This run uses the IHP SG13G2 PDK with a modified .lib file. The gates' delay, capacitance and power values were changed, so the results differ from those of the original IHP SG13G2. The other PDK files (.lef, .gds, wire RC) are unchanged.

## src/rtl/pixel_ops_pkg.sv

```systemverilog
// rtl/pixel_ops_pkg.sv - shared state encoding, operation selects and widths for the point-op frame path
package pixel_ops_pkg;

    localparam int PIX_W_DEFAULT  = 8;
    localparam int ADDR_W_DEFAULT = 17;

    localparam logic [1:0] SEL_BRIGHTEN = 2'b00;
    localparam logic [1:0] SEL_DARKEN   = 2'b01;
    localparam logic [1:0] SEL_BINARISE = 2'b10;
    localparam logic [1:0] SEL_INVERT   = 2'b11;

    typedef enum logic [1:0] {
        FS_IDLE  = 2'd0,
        FS_RUN   = 2'd1,
        FS_DRAIN = 2'd2,
        FS_DONE  = 2'd3
    } frame_state_e;

endpackage

```

## src/rtl/pix_skid_buf.sv

```systemverilog
// rtl/pix_skid_buf.sv - one-entry skid register holding a pixel and its address
module pix_skid_buf
    import pixel_ops_pkg::*;
#(
    parameter int PIX_W  = PIX_W_DEFAULT,
    parameter int ADDR_W = ADDR_W_DEFAULT
) (
    input  logic              clk,
    input  logic              rst,
    input  logic              flush,
    input  logic              in_tvalid,
    input  logic [PIX_W-1:0]  in_tdata,
    input  logic [ADDR_W-1:0] in_taddr,
    output logic              in_tready,
    output logic              out_tvalid,
    output logic [PIX_W-1:0]  out_tdata,
    output logic [ADDR_W-1:0] out_taddr,
    input  logic              out_tready
);

    logic              full;
    logic [PIX_W-1:0]  data_q;
    logic [ADDR_W-1:0] addr_q;

    assign in_tready  = !full;
    assign out_tvalid = full;
    assign out_tdata  = data_q;
    assign out_taddr  = addr_q;

    // Occupancy: fill only when empty, empty when the consumer takes the entry.
    always_ff @(posedge clk) begin
        if (rst || flush) begin
            full <= 1'b0;
        end else if (!full) begin
            full <= in_tvalid;
        end else if (out_tready) begin
            full <= 1'b0;
        end
    end

    // Payload capture while the entry is free.
    always_ff @(posedge clk) begin
        if (rst) begin
            data_q <= '0;
            addr_q <= '0;
        end else if (!full && in_tvalid) begin
            data_q <= in_tdata;
            addr_q <= in_taddr;
        end
    end

endmodule

```

## src/rtl/pixel_frame_ctrl.sv

```systemverilog
// rtl/pixel_frame_ctrl.sv - frame sequencer streaming source pixels through the point-op datapath to the sink
module pixel_frame_ctrl
    import pixel_ops_pkg::*;
#(
    parameter int ADDR_W = ADDR_W_DEFAULT,
    parameter int PIX_W  = PIX_W_DEFAULT
) (
    input  logic              clk,
    input  logic              rst,
    input  logic              start,
    input  logic              abort,
    input  logic [ADDR_W-1:0] frame_len,
    input  logic [1:0]        cfg_select,
    input  logic [PIX_W-1:0]  cfg_value,
    input  logic [PIX_W-1:0]  cfg_threshold,
    output logic              busy,
    output logic              done,
    output logic              rd_en,
    output logic [ADDR_W-1:0] rd_addr,
    input  logic [PIX_W-1:0]  rd_data,
    output logic [1:0]        op_select,
    output logic [PIX_W-1:0]  op_value,
    output logic [PIX_W-1:0]  op_threshold,
    output logic [PIX_W-1:0]  op_inbyte,
    input  logic [PIX_W-1:0]  op_outbyte,
    output logic              wr_en,
    output logic [ADDR_W-1:0] wr_addr,
    output logic [PIX_W-1:0]  wr_data,
    input  logic              stall,
    output logic [ADDR_W-1:0] pix_count
);

    localparam logic [1:0] ST_IDLE  = FS_IDLE;
    localparam logic [1:0] ST_RUN   = FS_RUN;
    localparam logic [1:0] ST_DRAIN = FS_DRAIN;
    localparam logic [1:0] ST_DONE  = FS_DONE;

    localparam logic [ADDR_W-1:0] ONE = {{(ADDR_W-1){1'b0}}, 1'b1};

    logic [1:0]        state;
    logic [1:0]        state_next;
    logic [ADDR_W-1:0] len_q;

    logic              a_valid;
    logic [ADDR_W-1:0] a_addr;

    logic              vb;
    logic [PIX_W-1:0]  b_data;
    logic [ADDR_W-1:0] b_addr;

    logic              skid_valid;
    logic              skid_ready;
    logic [PIX_W-1:0]  skid_data;
    logic [ADDR_W-1:0] skid_addr;

    logic              accept;
    logic              b_ready;
    logic              last_read;
    logic              pipe_empty;

    assign accept     = (state == ST_IDLE) && start && !abort;
    assign b_ready    = !vb || !stall;

    // Reads are gated directly by stall and the skid so that one skid entry
    // is always enough to absorb the single read that is already in flight.
    assign rd_en      = (state == ST_RUN) && !stall && skid_ready;
    assign last_read  = rd_en && (rd_addr == (len_q - ONE));

    assign wr_en      = vb && !stall;
    assign wr_addr    = b_addr;
    assign wr_data    = op_outbyte;
    assign op_inbyte  = b_data;

    // Drain is finished once the write leaving stage B this cycle is the last pixel.
    assign pipe_empty = !a_valid && !skid_valid && (!vb || wr_en);

    // Next-state selection; abort overrides every state.
    always_comb begin
        state_next = state;
        if (abort) begin
            state_next = ST_IDLE;
        end else begin
            case (state)
                ST_IDLE:  if (start) state_next = (frame_len == '0) ? ST_DONE : ST_RUN;
                ST_RUN:   if (last_read) state_next = ST_DRAIN;
                ST_DRAIN: if (pipe_empty) state_next = ST_DONE;
                default:  state_next = ST_IDLE;
            endcase
        end
    end

    // State register with busy/done registered from the next state.
    always_ff @(posedge clk) begin
        if (rst) begin
            state <= ST_IDLE;
            busy  <= 1'b0;
            done  <= 1'b0;
        end else begin
            state <= state_next;
            busy  <= (state_next != ST_IDLE);
            done  <= (state_next == ST_DONE);
        end
    end

    // Frame configuration captured only when a start is accepted.
    always_ff @(posedge clk) begin
        if (rst) begin
            len_q        <= '0;
            op_select    <= '0;
            op_value     <= '0;
            op_threshold <= '0;
        end else if (accept) begin
            len_q        <= frame_len;
            op_select    <= cfg_select;
            op_value     <= cfg_value;
            op_threshold <= cfg_threshold;
        end
    end

    // Read address walks the frame one issued read at a time.
    always_ff @(posedge clk) begin
        if (rst || accept) begin
            rd_addr <= '0;
        end else if (rd_en) begin
            rd_addr <= rd_addr + ONE;
        end
    end

    // Accepted-write counter; survives abort so software can see progress.
    always_ff @(posedge clk) begin
        if (rst || accept) begin
            pix_count <= '0;
        end else if (wr_en) begin
            pix_count <= pix_count + ONE;
        end
    end

    // Stage A: tracks the read in flight and the address it belongs to.
    always_ff @(posedge clk) begin
        if (rst || abort) begin
            a_valid <= 1'b0;
            a_addr  <= '0;
        end else begin
            a_valid <= rd_en;
            a_addr  <= rd_addr;
        end
    end

    // Stage B: skid entry has priority so older pixels always leave first.
    always_ff @(posedge clk) begin
        if (rst) begin
            vb     <= 1'b0;
            b_data <= '0;
            b_addr <= '0;
        end else if (abort) begin
            vb <= 1'b0;
        end else if (b_ready) begin
            if (skid_valid) begin
                vb     <= 1'b1;
                b_data <= skid_data;
                b_addr <= skid_addr;
            end else if (a_valid) begin
                vb     <= 1'b1;
                b_data <= rd_data;
                b_addr <= a_addr;
            end else begin
                vb <= 1'b0;
            end
        end
    end

    pix_skid_buf #(
        .PIX_W  (PIX_W),
        .ADDR_W (ADDR_W)
    ) u_skid (
        .clk        (clk),
        .rst        (rst),
        .flush      (abort),
        .in_tvalid  (a_valid && !b_ready),
        .in_tdata   (rd_data),
        .in_taddr   (a_addr),
        .in_tready  (skid_ready),
        .out_tvalid (skid_valid),
        .out_tdata  (skid_data),
        .out_taddr  (skid_addr),
        .out_tready (b_ready)
    );

endmodule

```

## config.mk

```make
export PLATFORM = ihp-sg13g2
export DESIGN_NAME = pixel_frame_ctrl
export DESIGN_NICKNAME = d
export VERILOG_FILES = /design/src/rtl/pixel_ops_pkg.sv /design/src/rtl/pix_skid_buf.sv /design/src/rtl/pixel_frame_ctrl.sv
export SDC_FILE = /design/constraint.sdc
export NUM_CORES = 1
export LEC_CHECK = 0
export BUFFER_PORTS_ARGS = -buffer_cell sg13g2_buf_2
export CORE_MARGIN = 20
export CORE_UTILIZATION = 38
export CTS_BUF_LIST = sg13g2_buf_4 sg13g2_buf_8
export DETAILED_ROUTE_END_ITERATION = 10
export LIB_FILES = /design/modified/sg13g2_stdcell_typ_1p20V_25C.lib
export PLACE_DENSITY = 0.7
export SLEW_MARGIN = 40
export SYNTH_ARGS = -nofsm -noshare
export SYNTH_HDL_FRONTEND = slang
export SYNTH_SLANG_ARGS = --single-unit
```

## constraint.sdc

```tcl
create_clock -name clk -period 2.3 [get_ports clk]
set_input_delay 0.575 -clock clk [delete_from_list [all_inputs] [get_ports clk]]
set_output_delay 0.575 -clock clk [all_outputs]
set_load 0.02 [all_outputs]
```

## ihp-sg13g2_excerpts/config.mk

```make
# From ihp-sg13g2/config.mk (excerpt)
# A value set with ?= is a default, which the design's own settings replace.
export DONT_USE_CELLS += \
sg13g2_lgcp_1 \
sg13g2_sighold \
sg13g2_slgcp_1 \
sg13g2_dfrbp_2
export IO_PLACER_V ?= Metal2
export IO_PLACER_H ?= Metal3
export CORE_MARGIN ?= 17.5
export PLACE_DENSITY ?= 0.65
export MIN_ROUTING_LAYER    ?= Metal2
export MAX_ROUTING_LAYER    ?= Metal5
```

## ihp-sg13g2_excerpts/tech.lef

```lef
# From ihp-sg13g2/lef/sg13g2_tech.lef (excerpt)
LAYER Metal2
  TYPE ROUTING ;
  DIRECTION VERTICAL ;
  PITCH 0.48 ;
  WIDTH 0.20 ;
END Metal2
LAYER Metal3
  TYPE ROUTING ;
  DIRECTION HORIZONTAL ;
  PITCH 0.42 ;
  WIDTH 0.20 ;
END Metal3
LAYER Metal4
  TYPE ROUTING ;
  DIRECTION VERTICAL ;
  PITCH 0.48 ;
  WIDTH 0.20 ;
END Metal4
LAYER Metal5
  TYPE ROUTING ;
  DIRECTION HORIZONTAL ;
  PITCH 0.42 ;
  WIDTH 0.20 ;
END Metal5
# From ihp-sg13g2/lef/sg13g2_stdcell.lef (excerpt)
SITE CoreSite
  CLASS CORE ;
  SIZE 0.48 BY 3.78 ;
END CoreSite
```

## ihp-sg13g2_excerpts/setRC.tcl

```tcl
# From ihp-sg13g2/setRC.tcl (excerpt)
# kohm/um and pF/um, for estimates until the routed wires are extracted.
set_layer_rc -layer Metal2 -resistance 2.53519E-03 -capacitance 1.69121E-04
set_layer_rc -layer Metal3 -resistance 1.54329E-03 -capacitance 1.82832E-04
set_layer_rc -layer Metal4 -resistance 6.31424E-04 -capacitance 1.66454E-04
set_layer_rc -layer Metal5 -resistance 6.84051E-04 -capacitance 8.57431E-05
set_wire_rc -signal -resistance 2.07259E-03 -capacitance 1.73072E-04
set_wire_rc -clock -resistance 2.48603E-03 -capacitance 1.44812E-04
```

## ihp-sg13g2_excerpts/modified/cells.lib

```liberty
/* modified .lib (not the original values) */
/* Excerpt of the modified library that the flow read. It holds, for a selection of cell families,
   the type with the most total area after synthesis of the first run. Some cells of the worst setup
   path after layout of the first run are included. Some of that path's arcs have their delay table,
   with only the index points near the path's slews and loads. The other tables are samples, cut to
   their first index points. Other cells, attributes and tables are omitted. */
/* /design/modified/sg13g2_stdcell_typ_1p20V_25C.lib (modified) */
library (sg13g2_stdcell_typ_1p20V_25C) {
  delay_model : table_lookup;
  capacitive_load_unit (1,pf);
  leakage_power_unit : "1pW";
  time_unit : "1ns";
  voltage_unit : "1V";
  input_threshold_pct_fall : 50;
  input_threshold_pct_rise : 50;
  nom_voltage : 1.2;
  output_threshold_pct_fall : 50;
  output_threshold_pct_rise : 50;
  slew_lower_threshold_pct_fall : 20;
  slew_lower_threshold_pct_rise : 20;
  slew_upper_threshold_pct_fall : 80;
  slew_upper_threshold_pct_rise : 80;
  power_lut_template (POWER_7x7ds1) {
    variable_1 : input_transition_time;
    variable_2 : total_output_net_capacitance;
  }
  lu_table_template (TIMING_DELAY_7x7ds1) {
    variable_1 : input_net_transition;
    variable_2 : total_output_net_capacitance;
  }
  power_lut_template (passive_POWER_7x1ds1) {
    variable_1 : input_transition_time;
  }
  cell (sg13g2_a21oi_1) {
    area : 9.072;
    cell_leakage_power : 88.1473;
    pin (Y) {
      direction : "output";
      function : "!((A1*A2)+B1)";
      max_capacitance : 0.3;
      timing () {
        related_pin : "A1";
        timing_sense : negative_unate;
        timing_type : combinational;
        cell_rise (TIMING_DELAY_7x7ds1) {
          index_1 ("0.0186, 0.0966, 0.174");
          index_2 ("0.001, 0.0234");
          values ( \
            "0.0572304, 0.218018", \
            "0.0886303, 0.257618", \
            "0.105819, 0.290911" \
          );
        }
      }
      internal_power () {
        related_pin : "B1";
        rise_power (POWER_7x7ds1) {
          index_1 ("0.0186, 0.0966");
          index_2 ("0.001, 0.0234, 0.039");
          values ( \
            "0.00251345, 0.00301494, 0.00296867", \
            "0.00244683, 0.00273601, 0.00278984" \
          );
        }
      }
    }
    pin (A1) {
      direction : "input";
      capacitance : 0.00283308;
    }
    pin (A2) {
      direction : "input";
      capacitance : 0.00286652;
    }
    pin (B1) {
      direction : "input";
      capacitance : 0.00270559;
    }
  }
  cell (sg13g2_and2_1) {
    area : 9.072;
    cell_leakage_power : 202.287;
    pin (X) {
      direction : "output";
      function : "(A*B)";
      max_capacitance : 0.3;
      timing () {
        related_pin : "A";
        timing_sense : positive_unate;
        timing_type : combinational;
        cell_rise (TIMING_DELAY_7x7ds1) {
          index_1 ("0.0186, 0.0966");
          index_2 ("0.001, 0.0234, 0.039");
          values ( \
            "0.052375, 0.106715, 0.14124", \
            "0.0778049, 0.132914, 0.167379" \
          );
        }
      }
    }
    pin (A) {
      direction : "input";
      capacitance : 0.00256799;
    }
    pin (B) {
      direction : "input";
      capacitance : 0.00256148;
    }
  }
  cell (sg13g2_buf_1) {
    area : 7.2576;
    cell_leakage_power : 80.5314;
    pin (X) {
      direction : "output";
      function : "A";
      max_capacitance : 0.3;
    }
    pin (A) {
      direction : "input";
      capacitance : 0.00242183;
    }
  }
  cell (sg13g2_buf_2) {
    area : 9.072;
    pin (X) {
      direction : "output";
      function : "A";
      max_capacitance : 0.6;
      timing () {
        related_pin : "A";
        timing_sense : positive_unate;
        timing_type : combinational;
        cell_rise (TIMING_DELAY_7x7ds1) {
          index_1 ("0.0966, 0.174");
          index_2 ("0.001, 0.0468");
          values ( \
            "0.0598454, 0.105423", \
            "0.0753491, 0.121875" \
          );
        }
        cell_fall (TIMING_DELAY_7x7ds1) {
          index_1 ("0.0186, 0.0966");
          index_2 ("0.001, 0.0468");
          values ( \
            "0.0390705, 0.0784435", \
            "0.0622904, 0.102495" \
          );
        }
      }
    }
    pin (A) {
      direction : "input";
      capacitance : 0.00280261;
    }
  }
  cell (sg13g2_dfrbpq_1) {
    area : 48.9888;
    cell_leakage_power : 469.675;
    pin (Q) {
      direction : "output";
      function : "IQ";
      max_capacitance : 0.3;
      timing () {
        related_pin : "CLK";
        timing_sense : non_unate;
        timing_type : rising_edge;
        cell_rise (TIMING_DELAY_7x7ds1) {
          index_1 ("0.0186, 0.0966");
          index_2 ("0.001, 0.0234");
          values ( \
            "0.101603, 0.144011", \
            "0.126024, 0.168806" \
          );
        }
      }
    }
    pin (CLK) {
      direction : "input";
      capacitance : 0.00365598;
      internal_power () {
        rise_power (passive_POWER_7x1ds1) {
          index_1 ("0.0186, 0.0966, 0.174");
          values ( \
            "0.0161283, 0.0155643, 0.0156029" \
          );
        }
      }
    }
    pin (D) {
      direction : "input";
      capacitance : 0.0018739;
    }
    pin (RESET_B) {
      direction : "input";
      capacitance : 0.00671439;
    }
    ff (IQ,IQN) {
      clear : "RESET_B'";
      clocked_on : "CLK";
      next_state : "D";
    }
  }
  cell (sg13g2_inv_1) {
    area : 5.4432;
    cell_leakage_power : 46.6224;
    pin (Y) {
      direction : "output";
      function : "!(A)";
      max_capacitance : 0.3;
      timing () {
        related_pin : "A";
        timing_sense : negative_unate;
        timing_type : combinational;
        cell_rise (TIMING_DELAY_7x7ds1) {
          index_1 ("0.0186, 0.0966, 0.174");
          index_2 ("0.0234, 0.039");
          values ( \
            "0.0874438, 0.131981", \
            "0.1312, 0.177512", \
            "0.165861, 0.217574" \
          );
        }
      }
    }
    pin (A) {
      direction : "input";
      capacitance : 0.00358431;
    }
  }
  cell (sg13g2_mux2_1) {
    area : 18.144;
    cell_leakage_power : 184.754;
    pin (X) {
      direction : "output";
      function : "(!S*A0)+(S*A1)";
      max_capacitance : 0.3;
      timing () {
        related_pin : "A0";
        timing_sense : positive_unate;
        timing_type : combinational;
        cell_rise (TIMING_DELAY_7x7ds1) {
          index_1 ("0.0186, 0.0966, 0.174");
          index_2 ("0.001, 0.0234");
          values ( \
            "0.0785401, 0.148746", \
            "0.113845, 0.184382", \
            "0.13787, 0.209294" \
          );
        }
      }
    }
    pin (A0) {
      direction : "input";
      capacitance : 0.0035313;
    }
    pin (A1) {
      direction : "input";
      capacitance : 0.00366345;
    }
    pin (S) {
      direction : "input";
      capacitance : 0.00641389;
    }
  }
  cell (sg13g2_nand2_1) {
    area : 7.2576;
    cell_leakage_power : 58.4968;
    pin (Y) {
      direction : "output";
      function : "!(A*B)";
      max_capacitance : 0.3;
      internal_power () {
        related_pin : "B";
        rise_power (POWER_7x7ds1) {
          index_1 ("0.0186, 0.0966");
          index_2 ("0.001, 0.0234, 0.039");
          values ( \
            "0.00170715, 0.00183627, 0.00181467", \
            "0.00157364, 0.00171714, 0.00172169" \
          );
        }
      }
    }
    pin (A) {
      direction : "input";
      capacitance : 0.00305909;
    }
    pin (B) {
      direction : "input";
      capacitance : 0.00315681;
    }
  }
  cell (sg13g2_nand2b_1) {
    area : 9.072;
    pin (Y) {
      direction : "output";
      function : "!(!A_N*B)";
      max_capacitance : 0.3;
      timing () {
        related_pin : "A_N";
        timing_sense : positive_unate;
        timing_type : combinational;
        cell_fall (TIMING_DELAY_7x7ds1) {
          index_1 ("0.0186, 0.0966, 0.174");
          index_2 ("0.0234, 0.039");
          values ( \
            "0.11108, 0.155935", \
            "0.134041, 0.179004", \
            "0.148236, 0.193201" \
          );
        }
      }
    }
    pin (A_N) {
      direction : "input";
      capacitance : 0.00237671;
    }
    pin (B) {
      direction : "input";
      capacitance : 0.00320689;
    }
  }
  cell (sg13g2_nor2_1) {
    area : 7.2576;
    cell_leakage_power : 116.922;
    pin (Y) {
      direction : "output";
      function : "!(A+B)";
      max_capacitance : 0.3;
      timing () {
        related_pin : "A";
        timing_sense : negative_unate;
        timing_type : combinational;
        cell_rise (TIMING_DELAY_7x7ds1) {
          index_1 ("0.0186, 0.0966, 0.174");
          index_2 ("0.001, 0.0234");
          values ( \
            "0.0322999, 0.133146", \
            "0.0505202, 0.157111", \
            "0.0604204, 0.178021" \
          );
        }
      }
    }
    pin (A) {
      direction : "input";
      capacitance : 0.00285824;
    }
    pin (B) {
      direction : "input";
      capacitance : 0.00274392;
    }
  }
  cell (sg13g2_o21ai_1) {
    area : 9.072;
    cell_leakage_power : 143.103;
    pin (Y) {
      direction : "output";
      function : "!((A1+A2)*B1)";
      max_capacitance : 0.3;
      timing () {
        related_pin : "A1";
        timing_sense : negative_unate;
        timing_type : combinational;
        cell_rise (TIMING_DELAY_7x7ds1) {
          index_1 ("0.0186, 0.0966");
          index_2 ("0.001, 0.0234, 0.039");
          values ( \
            "0.0648363, 0.216918, 0.321054", \
            "0.0924879, 0.248351, 0.352762" \
          );
        }
      }
    }
    pin (A1) {
      direction : "input";
      capacitance : 0.00472017;
    }
    pin (A2) {
      direction : "input";
      capacitance : 0.00467684;
    }
    pin (B1) {
      direction : "input";
      capacitance : 0.00449348;
    }
  }
  cell (sg13g2_or2_1) {
    area : 9.072;
    cell_leakage_power : 114.895;
    pin (X) {
      direction : "output";
      function : "(A+B)";
      max_capacitance : 0.3;
      timing () {
        related_pin : "A";
        timing_sense : positive_unate;
        timing_type : combinational;
        cell_rise (TIMING_DELAY_7x7ds1) {
          index_1 ("0.0186, 0.0966");
          index_2 ("0.001, 0.0234");
          values ( \
            "0.0501664, 0.108883", \
            "0.0832421, 0.142425" \
          );
        }
      }
    }
    pin (A) {
      direction : "input";
      capacitance : 0.00313531;
    }
    pin (B) {
      direction : "input";
      capacitance : 0.00291734;
    }
  }
  cell (sg13g2_tiehi) {
    area : 7.2576;
    cell_leakage_power : 87.6798;
    pin (L_HI) {
      direction : "output";
      function : "1";
    }
  }
  cell (sg13g2_xnor2_1) {
    area : 14.5152;
    cell_leakage_power : 266.831;
    pin (Y) {
      direction : "output";
      function : "!(A^B)";
      max_capacitance : 0.3;
      timing () {
        related_pin : "A";
        timing_sense : non_unate;
        timing_type : combinational;
        cell_rise (TIMING_DELAY_7x7ds1) {
          index_1 ("0.0186, 0.0966");
          index_2 ("0.001, 0.0234, 0.039");
          values ( \
            "0.0462367, 0.158453, 0.234895", \
            "0.0696471, 0.185796, 0.262547" \
          );
        }
      }
    }
    pin (A) {
      direction : "input";
      capacitance : 0.00668993;
    }
    pin (B) {
      direction : "input";
      capacitance : 0.00605509;
    }
  }
}
```

Results with the modified .lib:
The excerpt's cells in the synthesized netlist of the first run
- cells by type (cell type ; number ; area of all instances (um2)):
    dfrbpq_1 ; 143 ; 7005.4
    nand2_1 ; 162 ; 1175.7
    a21oi_1 ; 92 ; 834.6
    and2_1 ; 56 ; 508.0
    nor2_1 ; 68 ; 493.5
    buf_1 ; 63 ; 457.2
    xnor2_1 ; 29 ; 420.9
    o21ai_1 ; 32 ; 290.3
    mux2_1 ; 8 ; 145.2
    nand2b_1 ; 8 ; 72.6
    inv_1 ; 11 ; 59.9
    or2_1 ; 6 ; 54.4
    buf_2 ; 2 ; 18.1
    tiehi ; 1 ; 7.3
    other types (21) ; 106 ; 1291.7
    all cells ; 787 ; 12834.9

Worst setup path after layout of the first run, arc by arc
Extracted parasitics: loads include the wires, and delays are computed at the effective capacitance, not at the whole load.
- path type: input-to-output
- arrival at the input port: 0.5750 ns
- arc by arc (cell type ; timing arc ; edges ; input wire delay (ns) ; slew at the input (ns) ; fanout ; load (pF) ; cell delay (ns)):
    buf_2 ; A->X ; fall->fall ; 0.0002 ; 0.0003 ; 4 ; 0.0234 ; 0.0526
    nand2b_1 ; A_N->Y ; fall->fall ; 0.0004 ; 0.0302 ; 6 ; 0.0354 ; 0.1482
    inv_1 ; A->Y ; fall->rise ; 0.0014 ; 0.1467 ; 5 ; 0.0236 ; 0.1541
    buf_2 ; A->X ; rise->rise ; 0.0001 ; 0.1230 ; 1 ; 0.0231 ; 0.0871
- arrival: 1.0194 ns
- required time: 1.7250 ns
- slack: 0.7056 ns

Results with the modified .lib:
==> impl.org, run 1 <==
** Pwr
- For this design the total switching power over the nets is between 1000 and 1500 uW.
- The clock network accounts for between 30% and 40% of the total power.
- Areal power density over the cells :: 528 mW/mm^2
- Max IR drop VDD :: 6.36 mV
- Summing internal, switching and leakage power gives 8580 uW.
- Reg power frac :: between 50% and 60%
- The analysis attributes to cell leakage a power of ~1.5 uW.
- Part of the total power dissipated in combinational logic :: ~3.2%
- Fraction of power spent switching nets :: a little over an eighth
- Int Power :: between 7000 and 8000 uW

** GRT
- The first global-routing pass estimated approximately 39000 um of wire.
- Entering global routing, the biggest net connects 17 pins.
- GR Util All Layers :: between 6 and 7%
- The number of antenna violations at the first check in global routing is 0.
- Remaining Overflow, GRT :: 0
- The via count of the first global-routing pass is between 6000 and 7000.

** Timing
- Pin slew with the least headroom to its limit :: 374 ps
- Final critical-path setup slack :: between 700 and 800 ps
- Headroom to the max-slew limit came out at a little under nine tenths.
- Max-slew violation count :: 0
- Final Hold Vio Count :: 0
- Fin Clk Skew :: roughly 5.3 ps
- RSZ-0062 raised after global routing :: false
- Final worst-path cycle share :: 69.3%
- Setup violations remaining at the end of the flow were counted as 0.
- Peak Freq :: 0.627 GHz
- Setup TNS :: 0 ps
- Final worst path period need :: 1590 ps
- Pins over their fanout limit :: 1

** Layout
- The repair_antennas step left the layout with diodes totalling 0.
- Fill cell instance count of the final layout :: between 1500 and 2000
- Post-route insts no fill :: 1107
- Cells with a size suffix above 1 make up 18.1% of the layout.
- After the last flow step, the layout net total stands at between 1000 and 1500.
- Multi-input gate area :: 0.00523 sq mm
- Seq. cell area :: around 0.007 sq mm
- Growth of design area from synthesis to finish :: 26.6%

** Outcome
- The checks that failed: max-fanout violations.
- Outcome :: finished with violations

** Logic synthesis
- Yosys warning count :: 1
- Synthesis instantiated 35 different standard cells from the library.
- Sequential element share of the synthesized area :: between 50% and 60%
- The synthesized netlist occupies a cell area of 0.0128 sq mm.
- In this run, synthesis produced a sequential element count of roughly 140.
- Averaged over all synthesized cells, the footprint is between 15 and 20 sq um.
- For this run, the leading register cell type out of synthesis is sg13g2_dfrbpq_1.
- Main combinational cell family by area after synthesis :: simple AND/OR/NAND/NOR gates
- Post-synthesis simple-gate area fraction :: between 20% and 30%
- Post-synthesis share of cell area spent on xor and xnor gates :: approximately 5.1%
- Multiplexer fraction of the synthesized cell area :: 1.13%
- Gate count after technology mapping :: between 700 and 800
- Synthesized-area fraction occupied by ao, oa, aoi and oai cells :: a little under a tenth

** Placed design
- Counting tap cells, the placed design contains a total of around 1000 instances.
- During placement, the flow inserted port buffers numbering roughly 130.
- Post-DP HPWL :: 19200 um
- Timing analysis after detailed placement gives a worst setup slack of 695 ps.
- At the end of routability-driven placement, the weighted congestion stood at 0.563.

** Critical path
- STA classifies the critical path endpoint as an output port.
- Worst EP arrival :: slightly above 1000 ps
- For the worst flop-to-flop path, the logic depth is 6.
- Data on the critical path is required at its endpoint by around 1700 ps.
- Highest net fanout along the worst path :: 6
- Worst R2R Setup Slack :: ~1100 ps
- WS Path Type :: input port to output port
- Element type at the critical path start :: input port

** Floorplan
- In this run the standard cell core region covers between 0.03 and 0.04 sq mm.
- Starting density of the core :: around two fifths
- Die width :: between 200 and 250 um
- The die covers between 0.05 and 0.06 sq mm.
- The flow inserted 0 tap cells.
- From bottom edge to top edge, the die measures approximately 220 um.
- The floorplan has 47 rows.
- Number of I/O pins :: 145

** Clock tree
- Gates resized during post-CTS repair numbered 0.
- The clock passes through at most 3 buffers.
- In this run the clock root is driven by a sg13g2_buf_8.
- CTS built an H-tree with a depth of 5.
- Worst-Skew Late Latency :: around 180 ps
- TritonCTS clock tree :: done
- Clk sink count :: ~140
- The number of hold buffers added after CTS was 0.
- Counting the buffers created by CTS gives 49.
- After clock tree synthesis, the clock-pin slew on the worst setup and hold paths is 20 ps.
- Post-CTS timing repair inserted 0 buffers for setup.

** Detailed routing
- Post-route DRC :: 0
- The routed layout has between 5000 and 6000 vias.
- Post-Route WL :: between 20000 and 25000 um
- Wirelength per Cell :: ~22 um
- Antenna violation net count after detailed routing :: 0
- For this block, the initial DRC count from the detailed router was 202.
- The first detailed-routing pass ran for 5 iterations.
- After detailed routing, the number of vias per cell comes to around 5.2.

** Flow run
- Max-cap check violation count :: 0

** Hold path
- Number of cells on the worst hold path :: 1
- Min-Delay Path Class :: register to register
## layer usage
layer / wire, um / global-route usage (%)
Metal2: 14000 / 16.8
Metal3: 10700 / 10.4
Metal4: 241 / 0.0521
Metal5: 0 / 0
## cell families (layout without fill, tap and decap cells)
kind of cell | count (synthesis) | count (layout)
and+or+nand+nor | 380 | 380
DFF | 143 | 143
xor gates and xnor gates | 45 | 45
buffers and inverters | 78 | 256
AOI/OAI and AO/OA | 132 | 132
muxes | 8 | 8
other | 1 | 143
## cells in the final DEF, fill, tap and decap left out, types with 8 or more instances in the layout
master / Yosys / layout
sg13g2_nand2_1: 162 / 162
sg13g2_dfrbpq_1: 143 / 143
sg13g2_tiehi: 1 / 143
sg13g2_buf_2: 2 / 129
sg13g2_a21oi_1: 92 / 92
sg13g2_nor2_1: 68 / 68
sg13g2_and2_1: 56 / 56
sg13g2_buf_1: 63 / 52
sg13g2_buf_8: 0 / 49
sg13g2_o21ai_1: 32 / 32
sg13g2_xnor2_1: 29 / 29
sg13g2_xor2_1: 16 / 16
sg13g2_buf_4: 1 / 15
sg13g2_nand4_1: 13 / 13
sg13g2_nor4_1: 12 / 12
sg13g2_inv_1: 11 / 11
sg13g2_nor3_1: 10 / 10
sg13g2_nand3_1: 10 / 10
sg13g2_nand2b_1: 8 / 8
sg13g2_nor2b_1: 8 / 8
sg13g2_mux2_1: 8 / 8
## path summary, 6_finish.rpt
check,from,endpoint
worst max-delay path,stall,wr_en
worst min-delay path,rd_addr[15]$_SDFFE_PP0P_,a_addr[15]$_SDFF_PP0_
worst max register to register,len_q[8]$_SDFFE_PP0P_,state[0]$_SDFF_PP0_
worst min register to register,rd_addr[15]$_SDFFE_PP0P_,a_addr[15]$_SDFF_PP0_
## state kept, by name (all words and copies together) (netlist names), 8 cells and up
signal,cells
wr_addr,17
op_value,8
op_threshold,8
rd_addr,17
u_skid.out_taddr,17
u_skid.out_tdata,8
op_inbyte,8
pix_count,17
len_q,17
a_addr,17
## through the flow
step / hold slack, ps / area [sq um] / utilization, %
2_1_floorplan: 190 / 13900 / -
3_3_place_gp: 195 / 14900 / 45.7
3_5_place_dp: 203 / 14900 / 45.7
4_1_cts: 201 / 16300 / 49.9
5_1_grt: 205 / 16300 / 49.9
6_report: 198 / 16300 / 49.9
## critical path: stages
cell,delay [ps]
sg13g2_buf_2,50
sg13g2_nand2b_1,150
sg13g2_inv_1,150
sg13g2_buf_2,90
## final cells by class
type / count / area share, %
multi-input cells: 565 / 32.2
inverters: 11 / 0.368
tie cells: 143 / 6.39
flip-flops and latches: 143 / 43.1
clock buffers: 64 / 8.45
repair buffers: 181 / 9.52
## synth_stat cells, drive strengths merged, types with 6 or more instances
| cell type | instances | area (sq um) |
|---|---|---|
| nand2 | 162 | 1180 |
| or2 | 6 | 54.4 |
| o21ai | 32 | 290 |
| dfrbpq | 143 | 7010 |
| xor2 | 16 | 232 |
| inv | 11 | 59.9 |
| nor3 | 12 | 123 |
| nor4 | 13 | 152 |
| buf | 67 | 535 |
| nand3 | 10 | 90.7 |
| nand4 | 13 | 142 |
| xnor2 | 29 | 421 |
| mux2 | 8 | 145 |
| nor2b | 9 | 85.3 |
| and2 | 56 | 508 |
| nand2b | 8 | 72.6 |
| or3 | 6 | 79.8 |
| nor2 | 69 | 504 |
| a21oi | 92 | 835 |
## power by group through the flow
stage,Clock (uW),Sequential [uW],Combinational (uW)
3_3_place_gp,0,5040,270
5_1_grt,3450,5020,308
3_5_place_dp,0,5040,274
4_1_cts,3330,5010,275
2_1_floorplan,0,5050,186
6_report,3290,5020,279
No activity file was read; power rests on OpenSTA's default activity.
==> inputs of run 2 (changes only) <==
clock period = 1.5 ns   (was 2.3 ns; I/O delays follow)
Results with the modified .lib:
==> run 2 against run 1 <==
The flow still finishes with violations (max-fanout violations). Clock-buffer cell count unchanged. Setup slack worse by 430 ps. Register-to-register slack worse by 810 ps. Sequential share of layout area down 0.16 points. Critical path depth up 2. Routed wire length down 2.2%. Flip-flop and latch count unchanged. Sequential power up 53%. Via count down 0.23%. Core utilization up 0.19 points. Critical path type is now register to register. Critical endpoint is now state[0]$_SDFF_PP0_. Largest cell class unchanged. Largest power group unchanged. Highest routed layer unchanged.
==> impl.org, run 2 (synthesis gave the netlist of run 1 again) <==
** Layout
- The area growth from synthesis to layout is 27.1%.
- Highest-count cells in the layout ignoring fill and taps :: 162 x sg13g2_nand2_1, 143 x sg13g2_dfrbpq_1, 143 x sg13g2_tiehi, 131 x sg13g2_buf_2, 92 x sg13g2_a21oi_1
- Finished Cell Area :: 0.0163 sq mm (+0.38%)
- The number of nets at the end of the flow came to 1158 (+0.70%).
- Share of cells above drive strength 1 :: 18.1% (+0.050 points)
- The total of fill cells in the finished design was 1927 (+1.6%).
- The number of diodes added for antenna fixing is 0 (unchanged).
- Most common library cell in the layout ignoring fill and taps :: sg13g2_nand2_1

** Critical path
- WS Path Type :: register to register
- The critical path required time is 1610 ps (-120 ps).
- Endpoint type of the worst setup path :: register
- The number of cell instances on the worst register-to-register path was 6 (unchanged).
- The arrival time reported for the critical path endpoint was 1340 ps (+320 ps).
- STA classifies the critical path startpoint as a register.
- The slack of the worst reg-to-reg path came to 270 ps (-810 ps).
- Delay of the slowest cell on the worst path :: 250 ps (+100 ps)
- On the critical path, the stage with the largest delay is an instance of sg13g2_nor4_1.
- Critical path, cell by cell :: nor4_1, and4_1, mux2_1, a221oi_1, nand4_1, nor2b_1
- Highest net fanout along the worst path :: 7 (+1)

** Clock tree
- The clock net sink count came to 143 (unchanged).
- TritonCTS clock tree :: done
- Maximum clock path buffer count :: 3 (unchanged)
- The buffers inserted during post-CTS setup optimization is 0 (unchanged).
- Count of instances resized after the clock tree is built :: 0 (unchanged)
- Number of hold buffers added after CTS :: 0 (unchanged)
- Number of H-tree levels :: 5 (unchanged)
- The source-to-sink clock delay at the later pin of the worst-skew pair is 180 ps (about the same).
- The tree is rooted in a sg13g2_buf_8.
- The clock slew at the register clock pins of the worst setup and hold paths is 20 ps (about the same).
- Inserted Clock Buffers :: 49 (unchanged)

** Timing
- Derived from the worst setup path, the maximum achievable clock frequency is about 0.8 GHz.
- Final Hold Vio Count :: 0 (unchanged)
- Relative slew margins :: 89.5% (+4.4 points)
- Setup TNS :: 0 ps (unchanged)
- Final worst hold slack :: 210 ps (+12.3 ps)
- RSZ-0062 raised after global routing :: false
- Fin Clk Skew :: 4.26 ps (-1.06 ps)
- Max-slew violation count :: 0 (unchanged)
- The final critical path takes up 81.7% of the cycle.
- For the finished layout, the period the worst path requires is 1230 ps.
- Setup violation total in the final timing report :: 0 (unchanged)
- Pins over their fanout limit :: 1 (unchanged)
- Pin slew with the least headroom to its limit :: 263 ps (-111 ps)

** Detailed routing
- The sum of routed wire length over all layers came to 24400 um (-2.2%).
- Wirelength per Cell :: 21.8 um (-2.9%)
- Length of routed Metal3 wiring :: 10700 um (-0.14%)
- The Metal4 wirelength from detailed routing is 375 um (+56%).
- The total number of vias came to 5710 (-0.23%).
- Vias per cell :: 5.12 (-0.94%)
- Antenna violation net count after detailed routing :: 0 (unchanged)
- Count of routing violations after the opening detailed-route iteration :: 212 (+5.0%)
- The post-route Metal2 wirelength came to 13300 um (-4.7%).
- The detailed-route DRC error count was 0 (unchanged).
- DR pass1 iterations :: 4 (-1)

** Placed design
- The final HPWL from detailed placement is 18900 um (-1.5%).
- Final estimated routing congestion in global placement :: 0.560 (-0.64%)
- Number of port buffers :: 128 (unchanged)
- Instance area at placement :: 0.0149 sq mm (+0.41%)

** Floorplan
- The total die area was 0.0501 sq mm (unchanged).
- Core region area :: 0.0326 sq mm (unchanged)
- The number of placement rows was 47 (unchanged).
- The number of placed I/O pins came to 145 (unchanged).
- The initial cell density of the core came to 39.4% (unchanged).
- The tap cell instance count is 0 (unchanged).
- Die boundary height :: 224 um (unchanged)
- The floorplan die width was 224 um (unchanged).

** GRT
- The pin count of the biggest net entering global routing came to 17 (unchanged).
- GR Util All Layers :: 6.52% (-0.11 points)
- Vias in the first global route :: 5956 (-0.95%)
- The number of antenna violations at the first check in global routing came to 0 (unchanged).
- Remaining Overflow, GRT :: 0 (unchanged)
- Wire length of the first global-routing pass :: 38600 um (-1.2%)

** Hold path
- In this run the worst hold path is classified as register to register.
- The number of cells traversed by the worst hold path was 2 (+1).

** Pwr
- Max IR drop VDD :: 14.1 mV (+120%)
- Areal power density over the cells :: 806 mW/mm^2 (+53%)
- Leakage power total :: 1.52 uW (-1.2%)

** Flow run
- Max-cap check violation count :: 0 (unchanged)

** Outcome
- The checks that failed: max-fanout violations.
- Outcome :: finished with violations
## run 2: changes by cell type in the layout (fill, tap and decap cells not counted)
cell,change
sg13g2_buf_1,+6
sg13g2_buf_2,+2
## run 2: through the flow
stage          power, uW  setup slack [ps]  std cells  util [%]
2_1_floorplan       8020               285        929         -
3_3_place_gp        8150               268       1051      45.9
3_5_place_dp        8150               235       1051      45.9
4_1_cts            13200               298       1115      50.1
5_1_grt            13500               181       1115      50.1
6_report           13200               274       1115      50.1
## run 2: final timing paths
path / from / to
hold reg to reg: a_addr[14]$_SDFF_PP0_ / u_skid.out_taddr[14]$_SDFFE_PP0P_
hold / removal: a_addr[14]$_SDFF_PP0_ / u_skid.out_taddr[14]$_SDFFE_PP0P_
setup reg to reg: len_q[8]$_SDFFE_PP0P_ / state[0]$_SDFF_PP0_
setup / recovery: len_q[8]$_SDFFE_PP0P_ / state[0]$_SDFF_PP0_
## run 2: critical path: cells and delay by family, from the launching register on
family	cells	cell delay [ps]
AND/OR/NAND/NOR	4	630
flip-flops	1	150
AO/OA/AOI/OAI	1	190
multiplexers	1	190
## run 2: routing by layer
layer	part of all wire [%]	vias up	GRT usage, %
Metal1	-	3205	-
Metal2	55	2437	16.3
Metal3	44	68	10.4
Metal4	1.5	0	0.00869
Metal5	0	-	0
## run 2: layout make-up
| class | count | area, sq um | share of cell area (%) |
|---|---|---|---|
| sequential | 143 | 7010 | 42.9 |
| multi-input combinational | 565 | 5230 | 32.0 |
| timing repair buffer | 189 | 1610 | 9.87 |
| clock buffer | 64 | 1370 | 8.42 |
| tie | 143 | 1040 | 6.36 |
| inverter | 11 | 59.9 | 0.367 |
## run 2: where the power goes
part	switching, uW	internal (uW)
clock	1420	3620
sequential	30.9	7660
combinational	253	175
